File: src/rtl/xz_result_serializer_pkg.sv
`default_nettype none
// ============================================================================
// Module      : xz_result_serializer_pkg
// Description : Shared types, constants and helpers for the x/z result
//               serializer (FSM state encoding, default datapath width,
//               ceiling-log2 for pointer/level widths).
// Revision    : 1.0 - initial release
// ============================================================================
package xz_result_serializer_pkg;

  // Default datapath width, matching the circuit2 result registers.
  localparam int DATA_W_DEF = 32;

  // Output sequencer: x word first, then z word flagged as last.
  typedef enum logic [0:0] {
    ST_SEND_X = 1'b0,
    ST_SEND_Z = 1'b1
  } state_e;

  // Ceiling log2, used only at elaboration time for pointer widths.
  function automatic int clog2(input int value);
    int res;
    int v;
    res = 0;
    v   = value - 1;
    while (v > 0) begin
      res = res + 1;
      v   = v >> 1;
    end
    return res;
  endfunction

endpackage : xz_result_serializer_pkg
`default_nettype wire

File: src/rtl/xz_pair_fifo.sv
`default_nettype none
// ============================================================================
// Module      : xz_pair_fifo
// Description : Synchronous FIFO, WIDTH bits wide and DEPTH entries deep.
//               Pointers carry one extra MSB so that full and empty are told
//               apart by the occupancy count alone.
// Ports       : clk      - rising-edge clock
//               rst      - asynchronous reset, active-low
//               push_i   - write wdata_i (ignored while full)
//               pop_i    - drop the head entry (ignored while empty)
//               wdata_i  - write data
//               rdata_o  - head entry (valid while !empty_o)
//               full_o   - DEPTH entries stored
//               empty_o  - no entries stored
//               level_o  - entries currently stored
// Revision    : 1.0 - initial release
// ============================================================================
module xz_pair_fifo
  import xz_result_serializer_pkg::*;
#(
  parameter int WIDTH = 64,
  parameter int DEPTH = 4
) (
  input  logic                    clk,
  input  logic                    rst,
  input  logic                    push_i,
  input  logic                    pop_i,
  input  logic [WIDTH-1:0]        wdata_i,
  output logic [WIDTH-1:0]        rdata_o,
  output logic                    full_o,
  output logic                    empty_o,
  output logic [clog2(DEPTH):0]   level_o
);

  localparam int AW = clog2(DEPTH);

  logic [WIDTH-1:0] mem_q [DEPTH];
  logic [AW:0]      wr_ptr_q;
  logic [AW:0]      rd_ptr_q;
  logic             do_push;
  logic             do_pop;

  // Occupancy never exceeds DEPTH, so its MSB is set only when full.
  assign level_o = wr_ptr_q - rd_ptr_q;
  assign full_o  = level_o[AW];
  assign empty_o = (level_o == '0);

  assign do_push = push_i & ~full_o;
  assign do_pop  = pop_i & ~empty_o;

  assign rdata_o = mem_q[rd_ptr_q[AW-1:0]];

  always_ff @(posedge clk or negedge rst) begin
    if (!rst) begin
      wr_ptr_q <= '0;
      rd_ptr_q <= '0;
    end else begin
      if (do_push) begin
        wr_ptr_q <= wr_ptr_q + (AW+1)'(1);
      end
      if (do_pop) begin
        rd_ptr_q <= rd_ptr_q + (AW+1)'(1);
      end
    end
  end

  // Storage is cleared on reset so the head never presents X.
  always_ff @(posedge clk or negedge rst) begin
    if (!rst) begin
      for (int i = 0; i < DEPTH; i++) begin
        mem_q[i] <= '0;
      end
    end else if (do_push) begin
      mem_q[wr_ptr_q[AW-1:0]] <= wdata_i;
    end
  end

endmodule : xz_pair_fifo
`default_nettype wire

File: src/rtl/xz_result_serializer.sv
`default_nettype none
// ============================================================================
// Module      : xz_result_serializer
// Description : Buffers signed (x, z) result pairs and streams each pair as
//               two words on a valid/ready interface, x first, then z with
//               out_last. Keeps a wrapping completed-pair count and a
//               wrapping signed sum of emitted z values.
// Ports       : clk        - rising-edge clock
//               rst        - asynchronous reset, active-low
//               in_valid   - pair presented on in_x/in_z
//               in_ready   - a pair can be accepted (registered state only)
//               in_x/in_z  - signed x / z results
//               out_valid  - out_data holds a valid word
//               out_ready  - consumer accepts the word
//               out_data   - x or z word
//               out_last   - out_data is the z word
//               fifo_level - pairs currently stored
//               pair_count - completed pairs emitted (wraps)
//               z_sum      - sum of emitted z (two's-complement wrap)
// Revision    : 1.0 - initial release
// ============================================================================
module xz_result_serializer
  import xz_result_serializer_pkg::*;
#(
  parameter int DATA_W = DATA_W_DEF,
  parameter int DEPTH  = 4,
  parameter int CNT_W  = 16
) (
  input  logic                  clk,
  input  logic                  rst,
  input  logic                  in_valid,
  output logic                  in_ready,
  input  logic [DATA_W-1:0]     in_x,
  input  logic [DATA_W-1:0]     in_z,
  output logic                  out_valid,
  input  logic                  out_ready,
  output logic [DATA_W-1:0]     out_data,
  output logic                  out_last,
  output logic [clog2(DEPTH):0] fifo_level,
  output logic [CNT_W-1:0]      pair_count,
  output logic [DATA_W-1:0]     z_sum
);

  state_e              state_q;
  state_e              state_d;
  logic [CNT_W-1:0]    pair_count_q;
  logic [CNT_W-1:0]    pair_count_d;
  logic [DATA_W-1:0]   z_sum_q;
  logic [DATA_W-1:0]   z_sum_d;

  logic                fifo_full;
  logic                fifo_empty;
  logic                fifo_pop;
  logic [2*DATA_W-1:0] fifo_rdata;
  logic [DATA_W-1:0]   head_x;
  logic [DATA_W-1:0]   head_z;

  xz_pair_fifo #(
    .WIDTH (2*DATA_W),
    .DEPTH (DEPTH)
  ) u_fifo (
    .clk     (clk),
    .rst     (rst),
    .push_i  (in_valid),
    .pop_i   (fifo_pop),
    .wdata_i ({in_x, in_z}),
    .rdata_o (fifo_rdata),
    .full_o  (fifo_full),
    .empty_o (fifo_empty),
    .level_o (fifo_level)
  );

  assign head_x = fifo_rdata[2*DATA_W-1:DATA_W];
  assign head_z = fifo_rdata[DATA_W-1:0];

  // Ready comes from the registered full flag only; a pop in the same cycle
  // does not open a slot until the next edge.
  assign in_ready   = ~fifo_full;
  assign out_valid  = ~fifo_empty;
  assign pair_count = pair_count_q;
  assign z_sum      = z_sum_q;

  always_ff @(posedge clk or negedge rst) begin
    if (!rst) begin
      state_q      <= ST_SEND_X;
      pair_count_q <= '0;
      z_sum_q      <= '0;
    end else begin
      state_q      <= state_d;
      pair_count_q <= pair_count_d;
      z_sum_q      <= z_sum_d;
    end
  end

  // The head entry only leaves the FIFO once its z word is accepted, so a
  // stalled consumer always sees the same word until it takes it.
  always_comb begin
    state_d      = state_q;
    pair_count_d = pair_count_q;
    z_sum_d      = z_sum_q;
    fifo_pop     = 1'b0;
    out_data     = '0;
    out_last     = 1'b0;
    if (!fifo_empty) begin
      case (state_q)
        ST_SEND_X: begin
          out_data = head_x;
          if (out_ready) begin
            state_d = ST_SEND_Z;
          end
        end
        ST_SEND_Z: begin
          out_data = head_z;
          out_last = 1'b1;
          if (out_ready) begin
            fifo_pop     = 1'b1;
            state_d      = ST_SEND_X;
            pair_count_d = pair_count_q + CNT_W'(1);
            z_sum_d      = z_sum_q + head_z;
          end
        end
        default: begin
          state_d = ST_SEND_X;
        end
      endcase
    end
  end

endmodule : xz_result_serializer
`default_nettype wire

File: config.mk
export PLATFORM = asap7
export DESIGN_NAME = xz_result_serializer
export DESIGN_NICKNAME = d
export VERILOG_FILES = /design/src/rtl/xz_result_serializer_pkg.sv /design/src/rtl/xz_pair_fifo.sv /design/src/rtl/xz_result_serializer.sv
export SDC_FILE = /design/constraint.sdc
export NUM_CORES = 1
export LEC_CHECK = 0
export ABC_AREA = 1
export BUFFER_PORTS_ARGS = -buffer_cell BUFx3_ASAP7_75t_R
export CORE_UTILIZATION = 48
export CORNER = TC
export CTS_BUF_LIST = BUFx2_ASAP7_75t_R
export CTS_CLUSTER_SIZE = 20
export DETAILED_ROUTE_END_ITERATION = 8
export GPL_ROUTABILITY_DRIVEN = 0
export PLACE_DENSITY = 0.68
export SYNTH_ARGS = -nofsm -noshare
export SYNTH_HDL_FRONTEND = slang
export SYNTH_SLANG_ARGS = --single-unit
File: constraint.sdc
# times in ps, capacitances in fF
create_clock -name clk -period 610 [get_ports clk]
set_clock_uncertainty 10 [all_clocks]
set_input_delay 30.5 -clock clk [delete_from_list [all_inputs] [get_ports clk]]
set_output_delay 30.5 -clock clk [all_outputs]
set_load 2 [all_outputs]
After elaboration in Yosys (flattened, before gate mapping)
Index checks and enable logic that the tools add are counted.

Register bits after elaboration: 311. Input bits: 68. Output and inout port bits: 86. Word-level logic and storage cells: 42.

Add/subtract/negate cells: 5. Order comparisons: 3. Mux-type cells: 15. Bitwise operators: 7. Reduce and logical (&&, ||, !) cells: 3.

Operators by type and width (number): 256-bit bitwise mux (1); 64-bit 2-to-1 mux (3); 64-bit binary-select mux with 2-bit select (1); 64-bit demux with 2-bit select (1); 32-bit one-hot mux with 2 select lines (1); 32-bit adder (1); 32-bit 2-to-1 mux (1); 16-bit by 1-bit adder with 16-bit output, second input constant (1); 3-bit by 1-bit adder with 3-bit output, second input constant (2); 3-bit greater-or-equal comparator, second input constant (2); 1-bit 2-to-1 mux (6); 2-bit NOT with 3-bit output (2); 3-bit zero test (1); 3-bit by 1-bit < comparator with 1-bit output, second input constant (1); 1-bit NOT (3); 3-bit AND reduction (1); 3-bit subtractor (1); 1-bit AND (2); 1-bit one-hot mux with 2 select lines (1); 1-bit logical AND (1).

Longest topological paths before layout
Gate-level depths: netlist (run 1).

Word-level depth: 6. Mapped depth: 18. Depth with buffers taken out: 15.

Modules after synthesis
Synthesis (run 1) repeated with hierarchy kept, for this count alone.

Cell total of the unflattened synthesis: 2655. Area, all modules: 354.688 µm².

By module, submodules not included: xz_pair_fifo (times used 1, cells each 1813, area each 258.693 µm², sequential area each 99.319 µm²); xz_result_serializer (times used 1, cells each 842, area each 95.995 µm², sequential area each 18.575 µm²).

Least setup slack after synthesis (run 1)
Ideal clock, no wire load.

Path type: reg-to-reg. From: reg u_fifo.rd_ptr_q[0]. To: reg pair_count_q[11] (netlist: pair_count[11]). Library setup time: 18.9 ps. Arrival time: 475.1 ps. Data required time: 581.1 ps. Path slack: 106.0 ps. Stages on the path, launching flop included: 18. Path buffers: 4. Period minus slack after synthesis: 504.0 ps. Path through: DFFASRHQNx1 > BUFx12f > BUFx6f > BUFx3 > NOR2x1 > FAx1 > XOR2x2 > XNOR2x2 > NOR2x2 > NOR2x2 > NAND2x1 > BUFx3 > NOR2x2 > NAND2x1 > NOR2x1 > NAND2x1 > NOR2x1 > XOR2x2.

Cells in the longest elaborated chain, start to end: 4.

Ends and longest elaborated chain: from (decl) (RTL line xz_pair_fifo.sv:39) `logic [AW:0] rd_ptr_q;`; from (signal assigned) (RTL line xz_pair_fifo.sv:62) `rd_ptr_q <= rd_ptr_q + (AW+1)'(1);`; 3-bit subtractor (RTL line xz_pair_fifo.sv:44) `assign level_o = wr_ptr_q - rd_ptr_q;`; named net fifo_full (RTL line xz_result_serializer.sv:51) `logic fifo_full;`; 3-bit zero test (RTL line xz_pair_fifo.sv:46) `assign empty_o = (level_o == '0);`; 1-bit NOT (no source line); 3-bit AND reduction (no source line); to (signal assigned) (RTL line xz_result_serializer.sv:90) `pair_count_q <= pair_count_d;`; to (decl) (RTL line xz_result_serializer.sv:46) `logic [CNT_W-1:0] pair_count_q;`.

The timed path passes the listed nets, and every way through them passes these cells. A chain may end at the register's enable or synchronous reset.

Worst setup path after layout (run 1)
From: reg u_fifo.rd_ptr_q[1]. To: out out_data[30].

Cells in the longest elaborated chain, start to end: 6. Elaborated cells between the ends (all ways): 8. Classes of those cells: add/sub (1); mux (5); bitwise (1); reduce/logical (1).

Ends and longest elaborated chain: 2-bit NOT with 3-bit output (not written as such) (RTL line xz_pair_fifo.sv:51) `assign rdata_o = mem_q[rd_ptr_q[AW-1:0]];`; 64-bit binary-select mux with 2-bit select (RTL line xz_pair_fifo.sv:51); 64-bit 2-to-1 mux (not written as such) (2 in a row) (RTL line xz_pair_fifo.sv:51); 32-bit one-hot mux with 2 select lines (RTL line xz_result_serializer.sv:105) `case (state_q)`; 32-bit 2-to-1 mux * (RTL line xz_result_serializer.sv:104) `if (!fifo_empty) begin`; to (decl) (RTL line xz_result_serializer.sv:37) `output logic [DATA_W-1:0] out_data,`.

Every way passes the cells marked *; elsewhere a longest branch is shown, timed or not. The select of a mux whose other input is x is not followed.

==> summary.txt, run 1 <==
Clock tree
  – Clock transition at path regs: 26 ps
  – Clock sinks: 311
  – Root Driver: BUFx2
  – Num CTS Buffers: 57
  – H-tree levels: 2
  – TritonCTS clock tree: built
  – Clock Latency Late Sink: 119 ps
  – Max clock buf depth: 3

Timing
  – RSZ-0062 raised after global routing: no
  – Fin. Hold Viols: 0
  – Slew of the pin with the lowest slew margin: 430 ps
  – Fmax: 1740 MHz
  – Max_slew headroom: -0.344
  – Sum of negative setup slack: 0 ps
  – Tmin final: 576 ps
  – Crit share post-route: 0.944
  – Max Slew Vio Count: 81
  – Final setup vio count: 0

Route
  – M3 wire len: 3.47 mm
  – DR iter-0 viols: 508
  – Via Count: 22,800
  – Per-cell routed wire length: 2.16 um
  – Drt total wl: 7.14 mm
  – Pre-antenna DRT Iters: 4
  – DRC errors left: 0
  – Post-DRT Antenna Nets: 0
  – M4 WL post-DR: 820 um
  – WL M2: 2.68 mm
  – DR vias/cell: 6.90

Worst setup path
  – Setup slack, reg-to-reg: 58 ps
  – Worst r2r path cells: 13
  – CP top delay family: buffers and inverters
  – WS Path Type: register to output pin
  – Buffers plus inverters on the worst setup path: 4
  – R2R Path End: u_fifo.mem_q[21]
  – Worst Path Max Fanout: 19
  – Crit path from: u_fifo.rd_ptr_q[1]
  – Slowest-stage cell, CP: DFFASRHQNx1
  – Critical path's largest stage delay: 93 ps
  – FF-to-FF Start: u_fifo.rd_ptr_q[1]
  – WP data required: 570 ps
  – Critical Path Start Type: register
  – Crit path capture type: output pin
  – Crit path DAT: 535 ps
  – CP cell instances: INVx6, FAx1, XOR2x2, XNOR2x2, NOR2x2, INVx2, BUFx6f, OA211x2, BUFx3

Synthesis
  – Part of the Yosys area used for sequential elements: 0.398
  – Top-count cell post-synth: NOR2x1
  – Asr flop ratio synth: 1.00
  – Post-synth top area share: 0.398
  – Top cells by area, synth: DFFASRHQNx1 40%, NOR2x1 10%, NAND2x1 8.6%
  – Post-synth top area cell: DFFASRHQNx1
  – Gate Count Post-Synth: 2,224
  – Yosys reg bits: 311
  – Post-Syn Area: 296 sq um
  – Top cells by count, synth: 342 x NOR2x1, 311 x DFFASRHQNx1, 292 x NAND2x1
  – Synth cell types: 41
  – Top FF cell, synth: DFFASRHQNx1
  – Warnings, synthesis: 1
  – Syn Area/Cell: 0.133 sq um

Global routing
  – Number of global-route vias before repair: 21,000
  – Largest net degree at the start of global routing: 128
  – First-pass GRT wire length: 11.0 mm
  – Gr usage total: 0.117
  – Total gr overflow: 0

Floorplan
  – Top-Level Pins: 154
  – Rows: 91
  – Core outline area: 609 sq um
  – Initial core utilization: 0.486
  – Die height: 26.8 um
  – Die Width: 26.8 um
  – Die ar.: 720 sq um

Place
  – Dpl hpwl: 4.80 mm
  – IO Port Bufs: 153

Status
  – Outcome: finished with violations
  – Failing checks: max-slew violations

Final layout
  – Nets: 3,153
  – Area grow syn2layout: 21.4%
  – Share of post-route cells with drive strength above 1: 0.336
  – Diodes inserted: 0

Job
  – Maxcap violations: 0

Min path
  – Hold crit path type: primary input to asynchronous set/reset pin
per-stage QoR:
step	utilization	worst slack, ps	hold slack (ps)	std cells	area, sq um
6_report	0.590	34.0	9.09	3305	359
5_1_grt	0.590	3.20	0.0673	3305	359
4_1_cts	0.585	7.40	0.0304	3259	356
3_5_place_dp	0.527	79.8	35.9	2778	321
3_3_place_gp	0.527	83.7	33.5	2778	321
2_1_floorplan	-	106	-0.663	2534	310
registers in the layout, indices dropped and copies added, names as in the netlist:
register / count
state_q: 1
u_fifo.mem_q: 256
u_fifo.rd_ptr_q: 3
u_fifo.wr_ptr_q: 3
pair_count: 16
z_sum: 32
worst max-delay path by stage:
stage	to	slack (ps)	cells past startpoint
4_1_cts	out_data[18]	7	8
3_5_place_dp	z_sum[18]	80	13
3_3_place_gp	z_sum[18]	84	13
6_report	out_data[30]	34	9
2_1_floorplan	pair_count[11]	106	17
5_1_grt	out_data[20]	3	9
cell families after synthesis:
kind of cell	after synthesis	synth area share
fa+ha+maj	4	0.00227
simple gates	751	0.236
buf+inv	407	0.0804
other cells	1	0.000148
flops	311	0.398
compound gates	672	0.240
xor+xnor	78	0.0424
metal layers:
metal | GRT usage | vias to the layer above | share of wire
M1 | - | 8523 | -
M2 | 0.284 | 12700 | 0.37
M3 | 0.238 | 1400 | 0.49
M4 | 0.0300 | 178 | 0.11
M5 | 0.0213 | 0 | 0.024
M6 | 0 | 0 | 0
M7 | 0 | - | 0
final cells by class:
cell class	instances	area, sq um
Fill cell	3207	250
Multi-Input combinational cell	1505	154
Sequential cell	311	118
Timing Repair Buffer	603	48.0
Tie cell	311	13.6
Inverter	293	13.1
Clock buffer	85	6.20
Tap cell	182	5.31
Clock inverter	14	0.919
Timing Repair inverter	1	0.0875
layout by cell type (no fill, tap or decap), types with 14 or more instances in the layout:
| cell | Yosys | layout |
|---|---|---|
| AND2x2 | 34 | 34 |
| AO21x1 | 211 | 211 |
| AO221x1 | 31 | 31 |
| AOI21x1 | 79 | 79 |
| BUFx2 | 85 | 509 |
| BUFx3 | 9 | 164 |
| DFFASRHQNx1 | 311 | 311 |
| INVx1 | 290 | 288 |
| INVx2 | 1 | 14 |
| NAND2x1 | 292 | 292 |
| NAND2x2 | 23 | 23 |
| NAND3x1 | 22 | 22 |
| NOR2x1 | 342 | 342 |
| NOR2x2 | 17 | 17 |
| OA211x2 | 30 | 30 |
| OA21x2 | 155 | 155 |
| OAI21x1 | 157 | 157 |
| TIEHIx1 | 1 | 311 |
| XOR2x2 | 73 | 73 |
repair_timing:
item / in CTS / in global routing
setup endpoints to repair: 21 / 7
hold endpoints to repair: 412 / 72
hold buffers: 382 / 43
gates cloned: 0 / 1
setup buffers: 0 / 2
tightest hold or removal path: stages:
cell	delay, ps
BUFx2	13
BUFx2	16
BUFx2	16
BUFx8	20
BUFx2	27
BUFx8	41
Power of run 1 is left out: the tool's default activity adds up to more than one toggle a clock period on the data nets, which glitch-free logic cannot reach.
==> run 2, diff against run 1 <==
- CAP_MARGIN: default -> 20
- CORE_MARGIN: default -> 1
- CTS_BUF_LIST: BUFx2_ASAP7_75t_R -> BUFx4_ASAP7_75t_R BUFx8_ASAP7_75t_R BUFx16f_ASAP7_75t_R
==> run 2 against run 1 <==
Highest routed layer is now M6; cell count down 7.2%; non-clock buffer count fell by 167; the flow now finishes without violations; global-route usage down 0.39 points; first-iteration DRC count shrank 3.3%.
==> summary.txt, run 2 (same netlist as run 1, synthesis figures left out) <==
Route
  – Drt total wl: 6.86 mm
  – Post-DRT Antenna Nets: 0
  – DRC errors left: 0
  – DR vias/cell: 7.10
  – Pre-antenna DRT Iters: 4
  – Via Count: 21,800
  – WL M2: 2.65 mm
  – M4 WL post-DR: 744 um
  – M3 wire len: 3.33 mm
  – Per-cell routed wire length: 2.23 um
  – DR iter-0 viols: 491

Timing
  – Tmin final: 588 ps
  – Max Slew Vio Count: 0
  – RSZ-0062 raised after global routing: no
  – Fmax: 1700 MHz
  – Max_slew headroom: 0.334
  – Slew of the pin with the lowest slew margin: 213 ps
  – Final setup vio count: 0
  – Hold WS: 3.30 ps
  – Fin. Hold Viols: 0
  – Sum of negative setup slack: 0 ps
  – PnR worst setup slack: 21.8 ps
  – Crit share post-route: 0.964

Floorplan
  – Die Width: 26.8 um
  – Die ar.: 720 sq um
  – Rows: 91
  – Die height: 26.8 um
  – Initial core utilization: 0.486
  – Top-Level Pins: 154
  – Core outline area: 609 sq um

Final layout
  – Fill cell count: 3,224
  – Commonest non-fill, non-tap cells in the layout: 342 x NOR2x1, 311 x DFFASRHQNx1, 311 x TIEHIx1
  – Diodes inserted: 0
  – Nets: 2,948
  – Share of post-route cells with drive strength above 1: 0.281
  – Final non-filler cell total: 3,068
  – Area grow syn2layout: 17.5%
  – Most common cell after layout, fill and taps aside: NOR2x1
  – Max FFs per register: 256
  – Largest Register: u_fifo.mem_q

Worst setup path
  – Critical Path Start Type: register
  – WS Path Type: register to output pin
  – WP data required: 570 ps
  – FF-to-FF Start: u_fifo.rd_ptr_q[0]
  – Crit path capture type: output pin
  – Crit path from: u_fifo.rd_ptr_q[1]
  – Crit path DAT: 548 ps
  – Worst Path Max Fanout: 33

Clock tree
  – Setup bufs post-CTS: 0
  – Clock Latency Late Sink: 93 ps
  – Max clock buf depth: 3
  – Clock transition at path regs: 16 ps
  – Num CTS Buffers: 20
  – H-tree levels: 1
  – Root Driver: BUFx8
  – TritonCTS clock tree: built
  – Clock sinks: 311

Place
  – Dpl hpwl: 4.80 mm
  – Worst slack, placed: 79.8 ps
  – DP Cell Count: 2,778
  – IO Port Bufs: 153

Min path
  – Hold crit path type: primary input to asynchronous set/reset pin

Global routing
  – First-pass GRT wire length: 10.7 mm
  – Total gr overflow: 0
  – Gr usage total: 0.113
  – Largest net degree at the start of global routing: 128
  – Number of global-route vias before repair: 20,000

Status
  – Outcome: finished, final reports clean

Job
  – Maxcap violations: 0
==> run 2: cell count changes in the layout (fill, tap and decap cells not counted), sizes merged <==
cell     previous run  this run
INV               308       296
CKINVDC             0         1
BUF               688       462
==> run 2: worst max-delay path, cell delays in order (launching register included) <==
cell         delay [ps]
DFFASRHQNx1          80
INVx6                49
FAx1                 32
XOR2x2               43
XNOR2x2              42
NOR2x2               18
INVx1                62
BUFx6f               48
OA211x2              46
BUFx3                23
==> run 2: layout make-up <==
class                      instances  area (sq um)  share of cell area
multi-input combinational       1505           154               0.444
sequential                       311           118               0.339
timing repair buffer             436          36.1               0.104
tie                              311          13.6              0.0391
inverter                         293          13.1              0.0376
clock buffer                      26          6.88              0.0198
tap                              182          5.31              0.0153
clock inverter                     4         0.539             0.00155
==> run 2: what timing repair did <==
action,4_1_cts,5_1_grt
endpoints found under the setup margin,0,4
hold endpoints to repair,350,0
hold buffers,259,0
==> run 2: metal layers <==
layer	track usage	share of wire
M6	0	0.00029
M3	0.232	0.49
M2	0.284	0.39
M4	0.0216	0.11
M7	0	0
M5	0.0157	0.020
==> run 2: path summary, 6_finish.rpt <==
| check | endpoint | cells past startpoint | slack (ps) |
|---|---|---|---|
| max in group asynchronous | u_fifo.mem_q[96] | 6 | 441 |
| hold / removal | u_fifo.mem_q[22] | 5 | 3 |
| hold reg to reg | pair_count[15] | 1 | 46 |
| setup reg to reg | z_sum[29] | 13 | 67 |
| min in group clk | u_fifo.mem_q[194] | 5 | 4 |
| setup / recovery | out_data[30] | 9 | 22 |
==> run 2: stage by stage <==
stage / cell area, sq um / utilization
2_1_floorplan: 310 / -
3_3_place_gp: 321 / 0.527
3_5_place_dp: 321 / 0.527
4_1_cts: 347 / 0.570
5_1_grt: 348 / 0.571
6_report: 348 / 0.571
Power of run 2 is left out for the same reason.
==> run 3, diff against run 2 <==
- CORE_MARGIN: 1 -> 1.2
- MAX_ROUTING_LAYER: default -> M5
==> run 3 against run 2 <==
Global-route usage is 3.5 points higher; critical path depth is 2 lower; via count is 0.41% higher; register-to-register slack worse by 11 ps; flip-flop and latch count stayed put; non-clock buffer count stayed put; critical path type unchanged; largest cell class unchanged; highest routed layer is now M5.
==> summary.txt, run 3 (same netlist as run 1, synthesis figures left out) <==
Global routing
  – Largest net degree at the start of global routing: 90
  – Gr usage total: 0.148
  – First-pass GRT wire length: 10.9 mm
  – Number of global-route vias before repair: 20,100
  – M2 Track Usage GR: 0.284
  – Total gr overflow: 0
  – Gr busiest metal: M2
  – GR M4 Demand/Resource: 0.0263
  – GR Util M3: 0.230

Timing
  – RSZ-0062 raised after global routing: no
  – Slew of the pin with the lowest slew margin: 232 ps
  – Max Slew Vio Count: 0
  – Max_slew headroom: 0.274
  – Final setup vio count: 0
  – Fin. Hold Viols: 0
  – Sum of negative setup slack: 0 ps
  – PnR worst setup slack: 40.1 ps
  – Crit share post-route: 0.934
  – Fmax: 1750 MHz
  – Tmin final: 570 ps

Worst setup path
  – Worst Path Max Fanout: 86
  – Critical Path Start Type: register
  – Worst r2r path cells: 12
  – FF-to-FF Start: u_fifo.rd_ptr_q[1]
  – Crit path from: u_fifo.rd_ptr_q[0]
  – R2R Path End: u_fifo.mem_q[149]
  – WP data required: 570 ps
  – Crit path DAT: 529 ps
  – WS Path Type: register to output pin
  – Setup slack, reg-to-reg: 57 ps
  – Crit path capture type: output pin

Clock tree
  – Clock Latency Late Sink: 93 ps
  – Root Driver: BUFx8
  – Clock transition at path regs: 21 ps
  – H-tree levels: 1
  – Num CTS Buffers: 20
  – Clock sinks: 311
  – Max clock buf depth: 3
  – TritonCTS clock tree: built

Place
  – IO Port Bufs: 153
  – Worst slack, placed: 74.5 ps
  – Dpl hpwl: 4.94 mm
  – DP Cell Count: 2,782

Final layout
  – Area grow syn2layout: 17.3%
  – Largest Register: u_fifo.mem_q
  – Share of post-route cells with drive strength above 1: 0.280
  – Diodes inserted: 0
  – Max FFs per register: 256
  – Final non-filler cell total: 3,068
  – Most common cell after layout, fill and taps aside: NOR2x1
  – Commonest non-fill, non-tap cells in the layout: 342 x NOR2x1, 311 x DFFASRHQNx1, 311 x TIEHIx1
  – Nets: 2,948

Route
  – Pre-antenna DRT Iters: 5
  – WL M2: 2.72 mm
  – DR vias/cell: 7.13
  – DRC errors left: 0
  – M3 wire len: 3.41 mm
  – M4 WL post-DR: 791 um
  – Per-cell routed wire length: 2.29 um
  – Drt total wl: 7.04 mm
  – Via Count: 21,900
  – DR iter-0 viols: 512
  – Post-DRT Antenna Nets: 0

Floorplan
  – Rows: 91
  – Top-Level Pins: 154
  – Die Width: 27.2 um
  – Core outline area: 609 sq um
  – Die height: 27.2 um
  – Initial core utilization: 0.486
  – Die ar.: 742 sq um

Min path
  – Hold crit path type: primary input to register
  – Hold wc startpoint: in_x[10]
  – Hold worst-path end: u_fifo.mem_q[234]
  – Hold path depth: 5

Job
  – Maxcap violations: 0

Status
  – Outcome: finished, final reports clean
## run 3: cell types whose count changed in the layout (fill, tap and decap cells not counted)
| cell | delta |
|---|---|
| BUFx2 | -3 |
| BUFx3 | +3 |
| INVx3 | -3 |
| BUFx24 | -2 |
| BUFx6f | +2 |
| BUFx8 | +1 |
| CKINVDCx5p33 | +1 |
| CKINVDCx8 | -1 |
| INVx1 | +1 |
| INVx2 | -1 |
| INVx5 | +1 |
| INVx6 | +1 |
## run 3: worst max-delay path by stage
stage | end | slack (ps)
finish | out_data[27] | 40
global route | out_data[26] | 24
CTS | out_data[10] | 44
detailed placement | z_sum[18] | 74
global placement | z_sum[18] | 81
floorplan | pair_count[11] | 106
## run 3: layer usage
layer | up-vias | part of all wire
M1 | 8080 | -
M2 | 12300 | 0.39
M3 | 1334 | 0.48
M4 | 115 | 0.11
M5 | 0 | 0.018
M6 | 0 | 0
M7 | - | 0
## run 3: stage by stage
step / hold WS, ps / cell area, sq um / utilization
after floorplan: -0.663 / 310 / -
after global placement: 36.9 / 321 / 0.527
after detailed placement: 37.9 / 321 / 0.527
after CTS: 0.0888 / 347 / 0.570
after global routing: 0.546 / 347 / 0.570
final: 0.584 / 347 / 0.570
## run 3: critical path, stage by stage (launching register included)
cell	delay (ps)
DFFASRHQNx1	101
INVx11	63
BUFx3	83
NOR2x1	25
AO21x1	26
AO221x1	39
OA211x2	45
BUFx3	24
## run 3: cell type report
type | count | area [sq um]
clock inverters | 3 | 0.539
clock buffers | 27 | 7.06
repair buffers | 436 | 35.6
flip-flops and latches | 311 | 118
tie cells | 311 | 13.6
inverters | 293 | 13.0
well taps | 182 | 5.31
fillers | 3310 | 262
multi-input cells | 1505 | 154
## run 3: timing repair
action,4_1_cts,5_1_grt
setup buffers,0,0
hold endpoints to repair,354,1
hold buffers,255,1
Power of run 3 is left out for the same reason.
